<file path="config.mk">
export PLATFORM = ihp-sg13g2
export DESIGN_NAME = spi_slave_phy
export DESIGN_NICKNAME = d
export VERILOG_FILES = /design/src/rtl/spi_slave_phy.sv
export SDC_FILE = /design/constraint.sdc
export NUM_CORES = 1
export LEC_CHECK = 0
export ABC_AREA = 1
export ABC_CLOCK_PERIOD_IN_PS = 1100
export BUFFER_PORTS_ARGS = -buffer_cell sg13g2_buf_2
export CAP_MARGIN = 20
export CORE_MARGIN = 18
export CORE_UTILIZATION = 51
export CTS_CLUSTER_DIAMETER = 80
export CTS_CLUSTER_SIZE = 4
export DETAILED_ROUTE_END_ITERATION = 8
export PLACE_DENSITY_LB_ADDON = 0.08
export SYNTH_ARGS = -nofsm -noshare
export SYNTH_HDL_FRONTEND = slang
export SYNTH_SLANG_ARGS = --single-unit
</file>
<file path="constraint.sdc">
create_clock -name clk -period 1.1 [get_ports clk]
set_clock_uncertainty 0.1 [all_clocks]
set_input_delay 0.055 -clock clk [delete_from_list [all_inputs] [get_ports clk]]
set_output_delay 0.055 -clock clk [all_outputs]
set_load 0.1 [all_outputs]
</file>
<file path="src/rtl/spi_slave_phy.sv">
// SPI mode-0 slave byte engine, MSB first: oversamples the SPI pins on clk,
// assembles received bytes and serialises one requested byte onto MISO.
module spi_slave_phy #(
  parameter int SYNC_STAGES = 3,
  parameter int BYTE_W      = 8
) (
  input  logic              clk,
  input  logic              rst,
  input  logic              sclk,
  input  logic              mosi,
  input  logic              ncs,
  output logic              miso,
  output logic              miso_oe,
  input  logic              iCall,
  input  logic [BYTE_W-1:0] iData,
  output logic [1:0]        oDone,
  output logic [BYTE_W-1:0] oData
);

  localparam int               CNT_W    = $clog2(BYTE_W);
  localparam logic [CNT_W-1:0] LAST_BIT = CNT_W'(BYTE_W - 1);

  typedef enum logic {
    IDLE  = 1'b0,
    SHIFT = 1'b1
  } state_e;

  state_e state_q, state_d;

  logic [SYNC_STAGES-1:0] sclk_sync_q, mosi_sync_q, ncs_sync_q;
  logic                   sclk_prev_q;
  logic                   sclk_s, mosi_s, ncs_s;
  logic                   sclk_r, sclk_f;

  logic [CNT_W-1:0]  bit_cnt_q, bit_cnt_d;
  logic [BYTE_W-1:0] rx_sh_q, rx_sh_d;
  logic [BYTE_W-1:0] tx_sh_q, tx_sh_d;
  logic [BYTE_W-1:0] data_q, data_d;
  logic [BYTE_W-1:0] rx_next;
  logic              tx_busy_q, tx_busy_d;
  logic              done_hold_q, done_hold_d;
  logic [1:0]        done_q, done_d;
  logic              shifting, load;

  // NOTE: synchronisers reset to the idle bus (sclk low, ncs high) so no edge fires out of reset.
  always_ff @(posedge clk) begin
    if (rst) begin
      sclk_sync_q <= '0;
      mosi_sync_q <= '0;
      ncs_sync_q  <= '1;
      sclk_prev_q <= 1'b0;
    end else begin
      sclk_sync_q <= {sclk_sync_q[SYNC_STAGES-2:0], sclk};
      mosi_sync_q <= {mosi_sync_q[SYNC_STAGES-2:0], mosi};
      ncs_sync_q  <= {ncs_sync_q[SYNC_STAGES-2:0], ncs};
      sclk_prev_q <= sclk_s;
    end
  end

  assign sclk_s = sclk_sync_q[SYNC_STAGES-1];
  assign mosi_s = mosi_sync_q[SYNC_STAGES-1];
  assign ncs_s  = ncs_sync_q[SYNC_STAGES-1];
  assign sclk_r = sclk_s & ~sclk_prev_q;
  assign sclk_f = ~sclk_s & sclk_prev_q;

  always_ff @(posedge clk) begin
    if (rst) state_q <= IDLE;
    else     state_q <= state_d;
  end

  always_comb begin
    state_d = state_q;
    case (state_q)
      IDLE:    if (!ncs_s) state_d = SHIFT;
      SHIFT:   if (ncs_s)  state_d = IDLE;
      default: state_d = IDLE;
    endcase
  end

  always_comb begin
    shifting = (state_q == SHIFT);
    load     = shifting && iCall && !tx_busy_q && !done_hold_q &&
               (bit_cnt_q == '0) && !sclk_r && !sclk_f;
    miso     = tx_busy_q & tx_sh_q[BYTE_W-1];
    miso_oe  = ~ncs_s;
  end

  // NOTE: every _d gets a default before any branch so no path can infer a latch.
  always_comb begin
    bit_cnt_d   = bit_cnt_q;
    rx_sh_d     = rx_sh_q;
    tx_sh_d     = tx_sh_q;
    tx_busy_d   = tx_busy_q;
    data_d      = data_q;
    done_hold_d = 1'b0;
    done_d      = 2'b00;
    rx_next     = {rx_sh_q[BYTE_W-2:0], mosi_s};
    if (!shifting) begin
      bit_cnt_d = '0;
      rx_sh_d   = '0;
      tx_busy_d = 1'b0;
    end else begin
      if (load) begin
        tx_sh_d   = iData;
        tx_busy_d = 1'b1;
      end
      if (sclk_r) begin
        rx_sh_d   = rx_next;
        bit_cnt_d = bit_cnt_q + 1'b1;
        // A completing byte strobes even if ncs rises in this same cycle.
        if (bit_cnt_q == LAST_BIT) begin
          data_d    = rx_next;
          done_d[0] = 1'b1;
          if (tx_busy_q) begin
            done_d[1]   = 1'b1;
            tx_busy_d   = 1'b0;
            done_hold_d = 1'b1;
          end
        end
      end
      if (sclk_f && tx_busy_q && (bit_cnt_q != '0)) tx_sh_d = {tx_sh_q[BYTE_W-2:0], 1'b0};
    end
  end

  always_ff @(posedge clk) begin
    if (rst) begin
      bit_cnt_q   <= '0;
      rx_sh_q     <= '0;
      tx_sh_q     <= '0;
      tx_busy_q   <= 1'b0;
      done_hold_q <= 1'b0;
      done_q      <= 2'b00;
      data_q      <= '0;
    end else begin
      bit_cnt_q   <= bit_cnt_d;
      rx_sh_q     <= rx_sh_d;
      tx_sh_q     <= tx_sh_d;
      tx_busy_q   <= tx_busy_d;
      done_hold_q <= done_hold_d;
      done_q      <= done_d;
      data_q      <= data_d;
    end
  end

  assign oDone = done_q;
  assign oData = data_q;

endmodule

</file>
======== Word level (Yosys, flattened, before mapping) ========
Cells that the tools add are included.
word-level totals
  register bits ........................... 40
  output and inout port bits .............. 12
cells by class
  mux-type cells .......................... 9
  reductions and logical operators ........ 20
  bitwise logic cells ..................... 9
  eq/ne operators ......................... 1
  $add $sub $neg .......................... 1
operators by type and width
  operator                                     number
  two-way mux 8 bit                            2
  logical AND 1 bit                            8
  two-way mux 1 bit                            7
  inverter 1 bit                               6
  zero test 1 bit                              4
  OR reduction 4 bit                           1
  adder 3 x 1 -> 3 bit, second input constant  1
  AND 1 bit                                    3
  equality test 3 bit, second input constant   1
  zero test 3 bit                              1
  AND reduction 3 bit                          1
  nonzero test 3 bit                           1
  OR reduction 3 bit                           1
  AND reduction 2 bit                          1
  nonzero test 2 bit                           1
  OR reduction 2 bit                           1

======== Depth between registers and ports, before layout ========
Gate-level depths: netlist of run 1.
  word-level depth ........................ 10
  depth in mapped cells ................... 10

======== Worst setup path before layout of run 1 ========
OpenSTA, ideal clock, no wires.
  path type ............................... flip-flop to flip-flop
  from .................................... register sclk_sync_q[2]
  to ...................................... register tx_sh_q[0]
  cell stages (with the launch flop) ...... 11
  buffers on the path ..................... 1
  data arrival time ....................... 0.859 ns
  slack ................................... 0.022 ns
  cell sequence ........................... dfrbpq_1 > inv_4 > nand3_1 > buf_4 > nor2_2 > inv_2 > nand2_2 > nand2_2 > nand2_1 > nand2_1 > nor2b_2
between the ends
  word-level cells in the longest chain between the ends .. 6
  elaborated cells between the ends (all ways) .. 12
  classes of those cells .................. 1 x mux; 3 x bitwise; 8 x reduce/logical
ends and longest elaborated chain
  item                                                 line     text
  start, declared                                      30       logic [SYNC_STAGES-1:0] sclk_sync_q, mosi_sync_q, ncs_sync_q;
  start signal, assigned                               53       sclk_sync_q <= {sclk_sync_q[SYNC_STAGES-2:0], sclk};
  AND 1 bit / inverter 1 bit (equally long branches)   63, 64
  zero test 1 bit / AND 1 bit (equally long branches)  83, 64
  logical AND 1 bit, or another cell as far along      83       (bit_cnt_q == '0) && !sclk_r && !sclk_f;
  logical AND 1 bit, on equally long branches          83, 121
  nonzero test 2 bit (no line)                         n/a
  AND reduction 2 bit (no line)                        n/a
  end signal, assigned                                 137      tx_sh_q <= tx_sh_d;
  end, declared                                        37       logic [BYTE_W-1:0] tx_sh_q, tx_sh_d;
Several ways; a longest one is shown, not always the timed one.
A chain may end at the register's enable or synchronous reset.

======== Final worst setup path of run 1 ========
  from .................................... register sclk_sync_q[2]
  to ...................................... register tx_sh_q[3]
Same word-level chain as after synthesis.

==> run_results.csv, run 1 <==
group,metric,value,unit
power,ir_drop,4050,uV
layout,final_nets,319,
job,max_cap_viol_count,0,
worst_setup_path,worstSetupPathType,"register to register",
worst_hold_path,hold_path.class,"input pin to register",
yosys,avgSynthCellArea,16.1,um2
sta,setup_slack,0.0205,ns
route,drt_wl_total,5120,um
sta,max_slew_margin,89.8,%
yosys,synth-seq-area-share,59.1,%
yosys,muxShareOfSynthArea,0,%
floorplanning,nWellTaps,0,
sta,fanout_violations,0,
yosys,synth_cells,206,
floorplanning,start_util,52.1,%
placement,dp_hpwl,3700,um
yosys,yosys-top-cells-area,"dfrbpq_1 (59%), nand2_1 (5.3%), a21oi_1 (4.9%)",
sta,period_needed,1.08,ns
power,powerDensity,608,nW/um2
cts,tritoncts,"done",
cts,cts_max_level,3,
cts,clkLatencyLatePin,0.22,ns
power,total_power,2.67,mW
floorplanning,die_h,117,um
worst_setup_path,arrival,1.08,ns
yosys,post_synth_num_cell_types,19,
layout,postLayoutCoreUtil,68.9,%
worst_setup_path,cp_slowest_cell,"dfrbpq_2",
power,p_leak,146,nW
yosys,synth-simple-area-share,23.3,%
sta,drv_slew,0,
sta,worst_slew_pin_slew,0.256,ns
layout,fillCellCount,316,
route,dr.pass1.iters,4,
yosys,yosysTopAreaCell,"dfrbpq_1",
route,antenna_left,0,
placement,pre_cts_slack,0.0226,ns
outcome,run_status,"finished, final reports clean",
layout,diodes,0,
global_route,grt_overflow,0,
route,via_count,1391,
yosys,synth_top_cell_area_share,59.1,%
route,avgRoutedWirePerCell,16.9,um
worst_setup_path,path_max_fanout,8,
route,drc,0,
global_route,first_global_vias,1495,
global_route,grt_usage,5.33,%
worst_setup_path,critPathMaxStageDelay,0.20,ns
sta,fmaxAchievable,0.926,GHz
yosys,synth_comb_area_leader,"simple AND/OR/NAND/NOR gates",
cts,clockBufferDepth,2,
worst_setup_path,cp.required,1.10,ns
floorplanning,boundaryPins,26,
worst_setup_path,regToRegSetupSlack,0.02,ns
layout,drive_gt1_share,29.7,%
cts,cts_buffers,9,
floorplanning,dieWidth,117,um
floorplanning,core,6360,um2
layout,synthToLayoutAreaGrowth,32.3,%
floorplanning,rows,21,
cts,root_buffer,"buf_4",
global_route,grt_pass1_wl,8110,um
placement,port_buffers,25,
global_route,antenna_found_initial,0,
worst_setup_path,path_common_cell,"nand2_2",
yosys,synth-compound-area-share,9.30,%
floorplanning,fp.dieArea,13600,um2
yosys,synth_area,3310,um2
yosys,synth_seq_cells,40,
worst_setup_path,critPathCaptureType,"register",
sta,period_share,98.1,%
yosys,synth_xor_area_share,0,%
cts,cts_sinks,40,
yosys,synth_warnings,1,
cts,clkTransAtPathRegs,0.04,ns
worst_setup_path,startpoint_type,"register",
sta,hold_viol_final,0,
route,drt_iter0_drc,61,
sta,grt_setup_unrepaired,"true",
placement,place_congestion,0.471,
sta,setup_viol,0,
route,routed_via_density,4.59,
global_route,grt_max_degree,9,
worst_setup_path,worstPathCellList,"inv_4 -> nand3_1 -> nor2_2 -> inv_2 -> nand2_2 -> nand2_2 -> buf_8 -> nand2_2 -> nand2_2 -> nor2b_2",
## cell families after synthesis
logic type,count (synthesis)
DFF,40
other,1
and+or+nand+nor,89
buffers and inverters,42
AOI/OAI and AO/OA,34
## Yosys cell counts (all sizes together)
library cell	number
o21ai	16
a21oi	18
nor2b	22
nor2	17
nand3	10
inv	33
buf	9
nand2b	3
nand2	27
tiehi	1
nor3	10
dfrbpq	40
## worst max-delay path, delay by kind of cell, from the launching register on
kind | cells | cell delay, ns
simple gates | 7 | 0.47
flops | 1 | 0.20
buf+inv | 3 | 0.18
## flip-flops by register name, summed over array words and instances, names as in the netlist
register and count:
ncs_sync_q 3, rx_sh_q 7, mosi_sync_q 3, sclk_prev_q 1, tx_busy_q 1, oData 8, tx_sh_q 8, sclk_sync_q 3
bit_cnt_q 3, oDone 2, shifting 1
## metrics by stage
step | std cells | setup TNS (ns) | area, um2 | hold slack, ns
after floorplan | 245 | 0 | 3600 | 0.0451
after global placement | 282 | 0 | 3950 | 0.108
after detailed placement | 282 | 0 | 3950 | 0.111
after CTS | 297 | 0 | 4180 | 0.00546
after global routing | 303 | -0.369 | 4390 | 0.00574
final | 303 | 0 | 4390 | 0.0217
## power breakdown
part | internal, mW | switching, mW | total, mW
combinational | 0.0484 | 0.0525 | 0.101
clock | 0.299 | 0.296 | 0.595
sequential | 1.97 | 0.00335 | 1.97
## what timing repair did
action / in CTS / in global routing
hold endpoints to repair: 6 / 1
hold buffers: 6 / 1
gates resized for setup: 0 / 36
setup buffers: 0 / 5
setup endpoints to repair: 0 / 20
## final cells by class
class / instances / area, um2 / share of cell area (%)
flip-flops and latches: 40 / 1970 / 44.8
multi-input cells: 123 / 1190 / 27.1
repair buffers: 58 / 621 / 14.1
tie cells: 40 / 290 / 6.62
inverters: 33 / 191 / 4.34
clock buffers: 9 / 131 / 2.98
## cells in the final DEF (no fill, tap or decap), drive strengths merged
cell type and instances:
a21oi 18, nor2 17, tiehi 40, nand3 10
dlygate4sd3 7, inv 33, nand2b 3, dfrbpq 40
nand2 27, buf 60, nor2b 22, nor3 10
o21ai 16
## path summary, 6_finish.rpt
kind	start	to	cells after the start
worst min-delay path	iData[0]	tx_sh_q[0]$_SDFFE_PP0P_	4
worst max-delay path	sclk_sync_q[2]$_SDFF_PP0_	tx_sh_q[3]$_SDFFE_PP0P_	10
worst min register to register	ncs_sync_q[2]$_SDFF_PP1_	shifting$_SDFF_PP0_	1
worst max register to register	sclk_sync_q[2]$_SDFF_PP0_	tx_sh_q[3]$_SDFFE_PP0P_	10
## routing by layer
layer | track usage [%] | share of wire, % | wire [um]
Metal5 | 0 | 0 | 0
Metal4 | 0 | 0.96 | 49
Metal3 | 8.24 | 40 | 2050
Metal2 | 13.8 | 59 | 3020
(Power assumes the default switching activity.)
==> inputs of run 2 (changes only) <==
ABC_AREA = unset   (was 1)
CORE_UTILIZATION = 50   (was 51)
==> run_results.csv, run 2 <==
group,metric,value,unit
outcome,run_status,"finished, final reports clean",
route,antenna_left,0,
cts,root_buffer,"buf_4",
cts,cts_max_level,3,
worst_setup_path,r2r_start,"bit_cnt_q[0]$_SDFFE_PP0P_",
yosys,synth_cells,168,
worst_hold_path,worstHoldStart,"iCall",
global_route,grt_usage,5.85,%
worst_setup_path,worstSetupPathType,"register to register",
floorplanning,fp.dieArea,13200,um2
route,wl_metal4,72,um
route,via_count,1293,
sta,fmaxAchievable,0.925,GHz
route,metal3_wirelength,2080,um
route,drc,0,
global_route,grt_pass1_wl,8220,um
layout,multi_input_area,969,um2
sta,fin_setup_tns,0,ns
yosys,avgSynthCellArea,18.4,um2
floorplanning,dieWidth,115,um
yosys,netlist_top_cells_count,"dfrbpq_1 (40), nand2_1 (34), a21oi_1 (15), inv_1 (15)",
sta,fanout_violations,0,
placement,place_congestion,0.453,
cts,cts_sinks,40,
yosys,synth_area,3100,um2
power,powerDensity,667,nW/um2
layout,final_nets,278,
sta,drv_slew,0,
sta,max_slew_margin,91.2,%
placement,port_buffers,25,
sta,grt_setup_unrepaired,"true",
floorplanning,core,5910,um2
placement,dp_hpwl,3760,um
yosys,yosys-top-cells-area,"dfrbpq_1 (63%), nand2_1 (8.0%), a21oi_1 (4.4%)",
floorplanning,start_util,52.4,%
yosys,ys.flop_type,"dfrbpq_1",
power,p_leak,137,nW
floorplanning,rows,20,
power,ir_drop,5600,uV
floorplanning,nWellTaps,0,
global_route,grt_max_degree,9,
sta,setup_slack,0.0186,ns
layout,diodes,0,
sta,setup_viol,0,
layout,final_cell_mix,"tiehi (40), dfrbpq_1 (39), nand2_1 (33)",
yosys,yosysTopAreaCell,"dfrbpq_1",
yosys,synth_top_cell_area_share,63.2,%
layout,synthToLayoutAreaGrowth,29.4,%
sta,period_needed,1.08,ns
global_route,grt_overflow,0,
sta,fin_hold_ws,0.0545,ns
floorplanning,die_h,115,um
layout,final_common_cell,"tiehi",
route,routed_via_density,4.94,
layout,drive_gt1_share,17.9,%
yosys,yosysMostFrequentCell,"dfrbpq_1",
cts,cts_buffers,9,
yosys,post_synth_num_cell_types,26,
worst_setup_path,arrival,1.07,ns
worst_setup_path,worstSetupStartpoint,"bit_cnt_q[0]$_SDFFE_PP0P_",
route,dr.pass1.iters,4,
yosys,synth-seq-area-share,63.2,%
route,drt_iter0_drc,83,
layout,fillCellCount,306,
worst_setup_path,critPathCaptureType,"register",
worst_hold_path,hold_path.class,"input pin to register",
yosys,synth_warnings,1,
route,wl_metal2,2880,um
global_route,first_global_vias,1393,
placement,pre_cts_slack,-0.0262,ns
yosys,synth_seq_cells,40,
worst_setup_path,startpoint_type,"register",
sta,period_share,98.3,%
route,avgRoutedWirePerCell,19.2,um
worst_setup_path,path_max_fanout,7,
cts,clkLatencyLatePin,0.22,ns
cts,tritoncts,"done",
worst_setup_path,cp.required,1.09,ns
sta,worst_slew_pin_slew,0.222,ns
layout,seq_area,1960,um2
floorplanning,boundaryPins,26,
route,drt_wl_total,5030,um
job,max_cap_viol_count,0,
cts,clkTransAtPathRegs,0.04,ns
global_route,antenna_found_initial,0,
sta,hold_viol_final,0,
cts,clockBufferDepth,2,
## run 2: cell types whose count changed in the layout (fill, tap and decap cells not counted), moves of 7 or more
cell / change
o21ai_1: -8
nor2b_2: -11
nor3_1: -8
nand2_1: +26
nand2_2: -19
inv_1: -14
nand3_1: -8
a221oi_1: +7
## run 2: final cells by class
class,instances,share of cell area (%)
clock buffer,9,3.26
inverter,16,2.22
multi-input combinational,102,24.2
sequential,40,48.9
timing repair buffer,55,14.2
tie,40,7.24
## run 2: layer usage
metal	vias to the layer above	part of all wire [%]	GRT usage [%]
Metal1	736	-	-
Metal2	547	57	15.8
Metal3	10	41	8.44
Metal4	0	1.4	0
Metal5	-	0	0
## run 2: timing repair
action                                  in CTS  in global routing
hold endpoints to repair                    14                  0
hold buffers                                13                  0
pin swaps                                    1                  2
setup buffers                                0                  2
endpoints found under the setup margin       4                 24
gates resized for setup                      1                  5
## run 2: kinds of logic after synthesis
kind of cell	share of synthesized area [%]
AOI/OAI and AO/OA	10.5
DFF	63.2
other	0.234
and+or+nand+nor	18.7
buffers and inverters	5.50
xor gates and xnor gates	1.87
## run 2: path summary, 6_finish.rpt
check,to,slack [ns],cells after the start
worst min register to register,shifting$_SDFF_PP0_,0.15,1
worst max-delay path,tx_sh_q[0]$_SDFFE_PP0P_,0.02,5
worst max register to register,tx_sh_q[0]$_SDFFE_PP0P_,0.02,5
worst min-delay path,tx_busy_q$_SDFF_PP0_,0.05,5
## run 2: critical path, stage by stage (launching register included)
cell	delay [ns]
dfrbpq_1	0.18
or3_1	0.17
nor4_2	0.20
buf_2	0.17
nand3_1	0.09
o21ai_1	0.05
## run 2: metrics by stage
stage               util (%)  cell area (um2)  instances  power [mW]
CTS                     67.5             3990        261        2.69
detailed placement      61.7             3650        239        2.07
floorplan                  -             3380        207        2.04
global route            67.8             4010        262        2.76
global placement        61.7             3650        239        2.07
finish                  67.8             4010        262        2.67
## run 2: power breakdown
group / internal (mW) / switching, mW
Sequential: 1.97 / 0.00498
Combinational: 0.0513 / 0.0507
Clock: 0.299 / 0.295
==> inputs of run 3 (changes only) <==
ABC_CLOCK_PERIOD_IN_PS = 900   (was 1100)
clock period = 0.9 ns   (was 1.1 ns; I/O delays follow)
==> run_results.csv, run 3 (same netlist as run 2, synthesis figures left out) <==
group,metric,value,unit
outcome,run_status,"complete, but fails checks",
outcome,violations,"negative setup slack",
floorplanning,fp.dieArea,13200,um2
cts,root_buffer,"buf_4",
sta,fanout_violations,0,
sta,worst_slew_pin_slew,0.220,ns
route,avgRoutedWirePerCell,19.8,um
sta,fin_setup_tns,-3.22,ns
power,ir_drop,4500,uV
sta,hold_viol_final,0,
power,powerDensity,771,nW/um2
worst_setup_path,critical-path-top-delay-family,"simple AND/OR/NAND/NOR gates",
placement,dp_hpwl,3780,um
floorplanning,core,5910,um2
floorplanning,rows,20,
layout,fin_cells,283,
floorplanning,start_util,52.4,%
layout,final_common_cell,"tiehi",
cts,clockBufferDepth,2,
worst_setup_path,cp.buffers_inverters,0,
route,drt_wl_total,5610,um
floorplanning,nWellTaps,0,
global_route,grt_pass1_wl,8660,um
power,p_leak,123,nW
route,dr.pass1.iters,4,
global_route,first_global_vias,1424,
floorplanning,dieWidth,115,um
sta,period_needed,1.10,ns
layout,final_nets,293,
cts,clkLatencyLatePin,0.22,ns
worst_setup_path,worstSetupPathType,"register to register",
cts,cts_max_level,3,
sta,max_slew_margin,91.2,%
global_route,grt_usage,6.21,%
worst_setup_path,cp_slowest_cell,"nor4_2",
layout,final_cell_mix,"tiehi (40), dfrbpq_1 (36), buf_2 (30)",
layout,drive_gt1_share,32.2,%
worst_setup_path,path_max_fanout,7,
layout,fillCellCount,256,
placement,dpl_cell_area,3730,um2
floorplanning,die_h,115,um
cts,cts_buffers,9,
cts,cts_sinks,40,
worst_setup_path,cp.depth,4,
sta,setup_viol,29,
worst_setup_path,critPathMaxStageDelay,0.19,ns
route,routed_via_density,4.95,
layout,diodes,0,
worst_hold_path,min_path_cells,4,
floorplanning,boundaryPins,26,
route,drc,0,
worst_setup_path,arrival,1.08,ns
placement,place_congestion,0.453,
worst_setup_path,startpoint_type,"register",
worst_setup_path,worstPathCellList,"or3_1 -> nor4_2 -> a21oi_2 -> a221oi_1",
route,antenna_left,0,
layout,synthToLayoutAreaGrowth,42.7,%
cts,tritoncts,"done",
placement,placedCellCount,247,
sta,drv_slew,0,
sta,setup_slack,-0.195,ns
sta,grt_setup_unrepaired,"true",
worst_setup_path,critPathCaptureType,"register",
global_route,antenna_found_initial,0,
worst_setup_path,cp.required,0.88,ns
placement,port_buffers,25,
route,drt_iter0_drc,80,
route,via_count,1402,
sta,period_share,122,%
worst_setup_path,worst_r2r_path_depth,4,
sta,fmaxAchievable,0.913,GHz
global_route,grt_max_degree,9,
layout,postLayoutCellArea,4420,um2
global_route,grt_overflow,0,
cts,clkTransAtPathRegs,0.05,ns
job,max_cap_viol_count,0,
worst_hold_path,hold_path.class,"input pin to register",
## run 3: changes by cell type in the layout (fill, tap and decap cells not counted), moves of 3 or more
cell / previous run / this run
a21oi_1: 15 / 4
buf_8: 0 / 3
buf_4: 9 / 12
dfrbpq_1: 39 / 36
nand2_2: 1 / 21
a21oi_2: 1 / 12
buf_1: 13 / 26
dfrbpq_2: 1 / 4
nand2_1: 33 / 13
## run 3: layout make-up
type	count	area (um2)	share of cell area, %
tie	40	290	6.57
timing repair buffer	70	789	17.8
multi-input combinational	102	1110	25.2
clock buffer	15	174	3.94
inverter	16	88.9	2.01
sequential	40	1970	44.5
## run 3: repair_timing
action | 4_1_cts | 5_1_grt
resized for setup | 34 | 19
hold buffers | 12 | 2
pin swaps | 21 | 7
setup endpoints to repair | 30 | 30
setup buffers | 3 | 6
hold endpoints to repair | 16 | 6
## run 3: path summary, 6_finish.rpt
kind,endpoint,start,slack [ns]
max,tx_sh_q[6]$_SDFFE_PP0P_,bit_cnt_q[1]$_SDFFE_PP0P_,-0.20
min,tx_busy_q$_SDFF_PP0_,rst,0.002
max reg2reg,tx_sh_q[6]$_SDFFE_PP0P_,bit_cnt_q[1]$_SDFFE_PP0P_,-0.20
min reg2reg,shifting$_SDFF_PP0_,ncs_sync_q[2]$_SDFF_PP1_,0.15
## run 3: power by group
part / switching (mW) / internal [mW] / total [mW]
combinational: 0.0671 / 0.0724 / 0.140
clock: 0.413 / 0.441 / 0.855
sequential: 0.00542 / 2.41 / 2.41
## run 3: worst reg2reg max path: cells and delay by family (launching register included)
family          cells  stage delay (ns)
simple gates        2             0.35
compound gates      2             0.31
flops               1             0.18
## run 3: layer usage
metal | track usage, % | vias up | wire length (um)
Metal5 | 0 | - | 0
Metal4 | 0.147 | 0 | 182
Metal3 | 8.58 | 32 | 2160
Metal2 | 17.2 | 600 | 3270
Metal1 | - | 770 | -
## run 3: per-stage QoR
step	setup slack, ns	total power, mW	util (%)	hold WS (ns)
2_1_floorplan	-0.117	2.50	-	0.00835
3_3_place_gp	-0.149	2.53	63.1	0.0988
3_5_place_dp	-0.185	2.53	63.1	0.0996
4_1_cts	-0.161	3.41	72.3	0.0261
5_1_grt	-0.310	3.51	74.8	0.0189
6_report	-0.195	3.41	74.8	0.00205
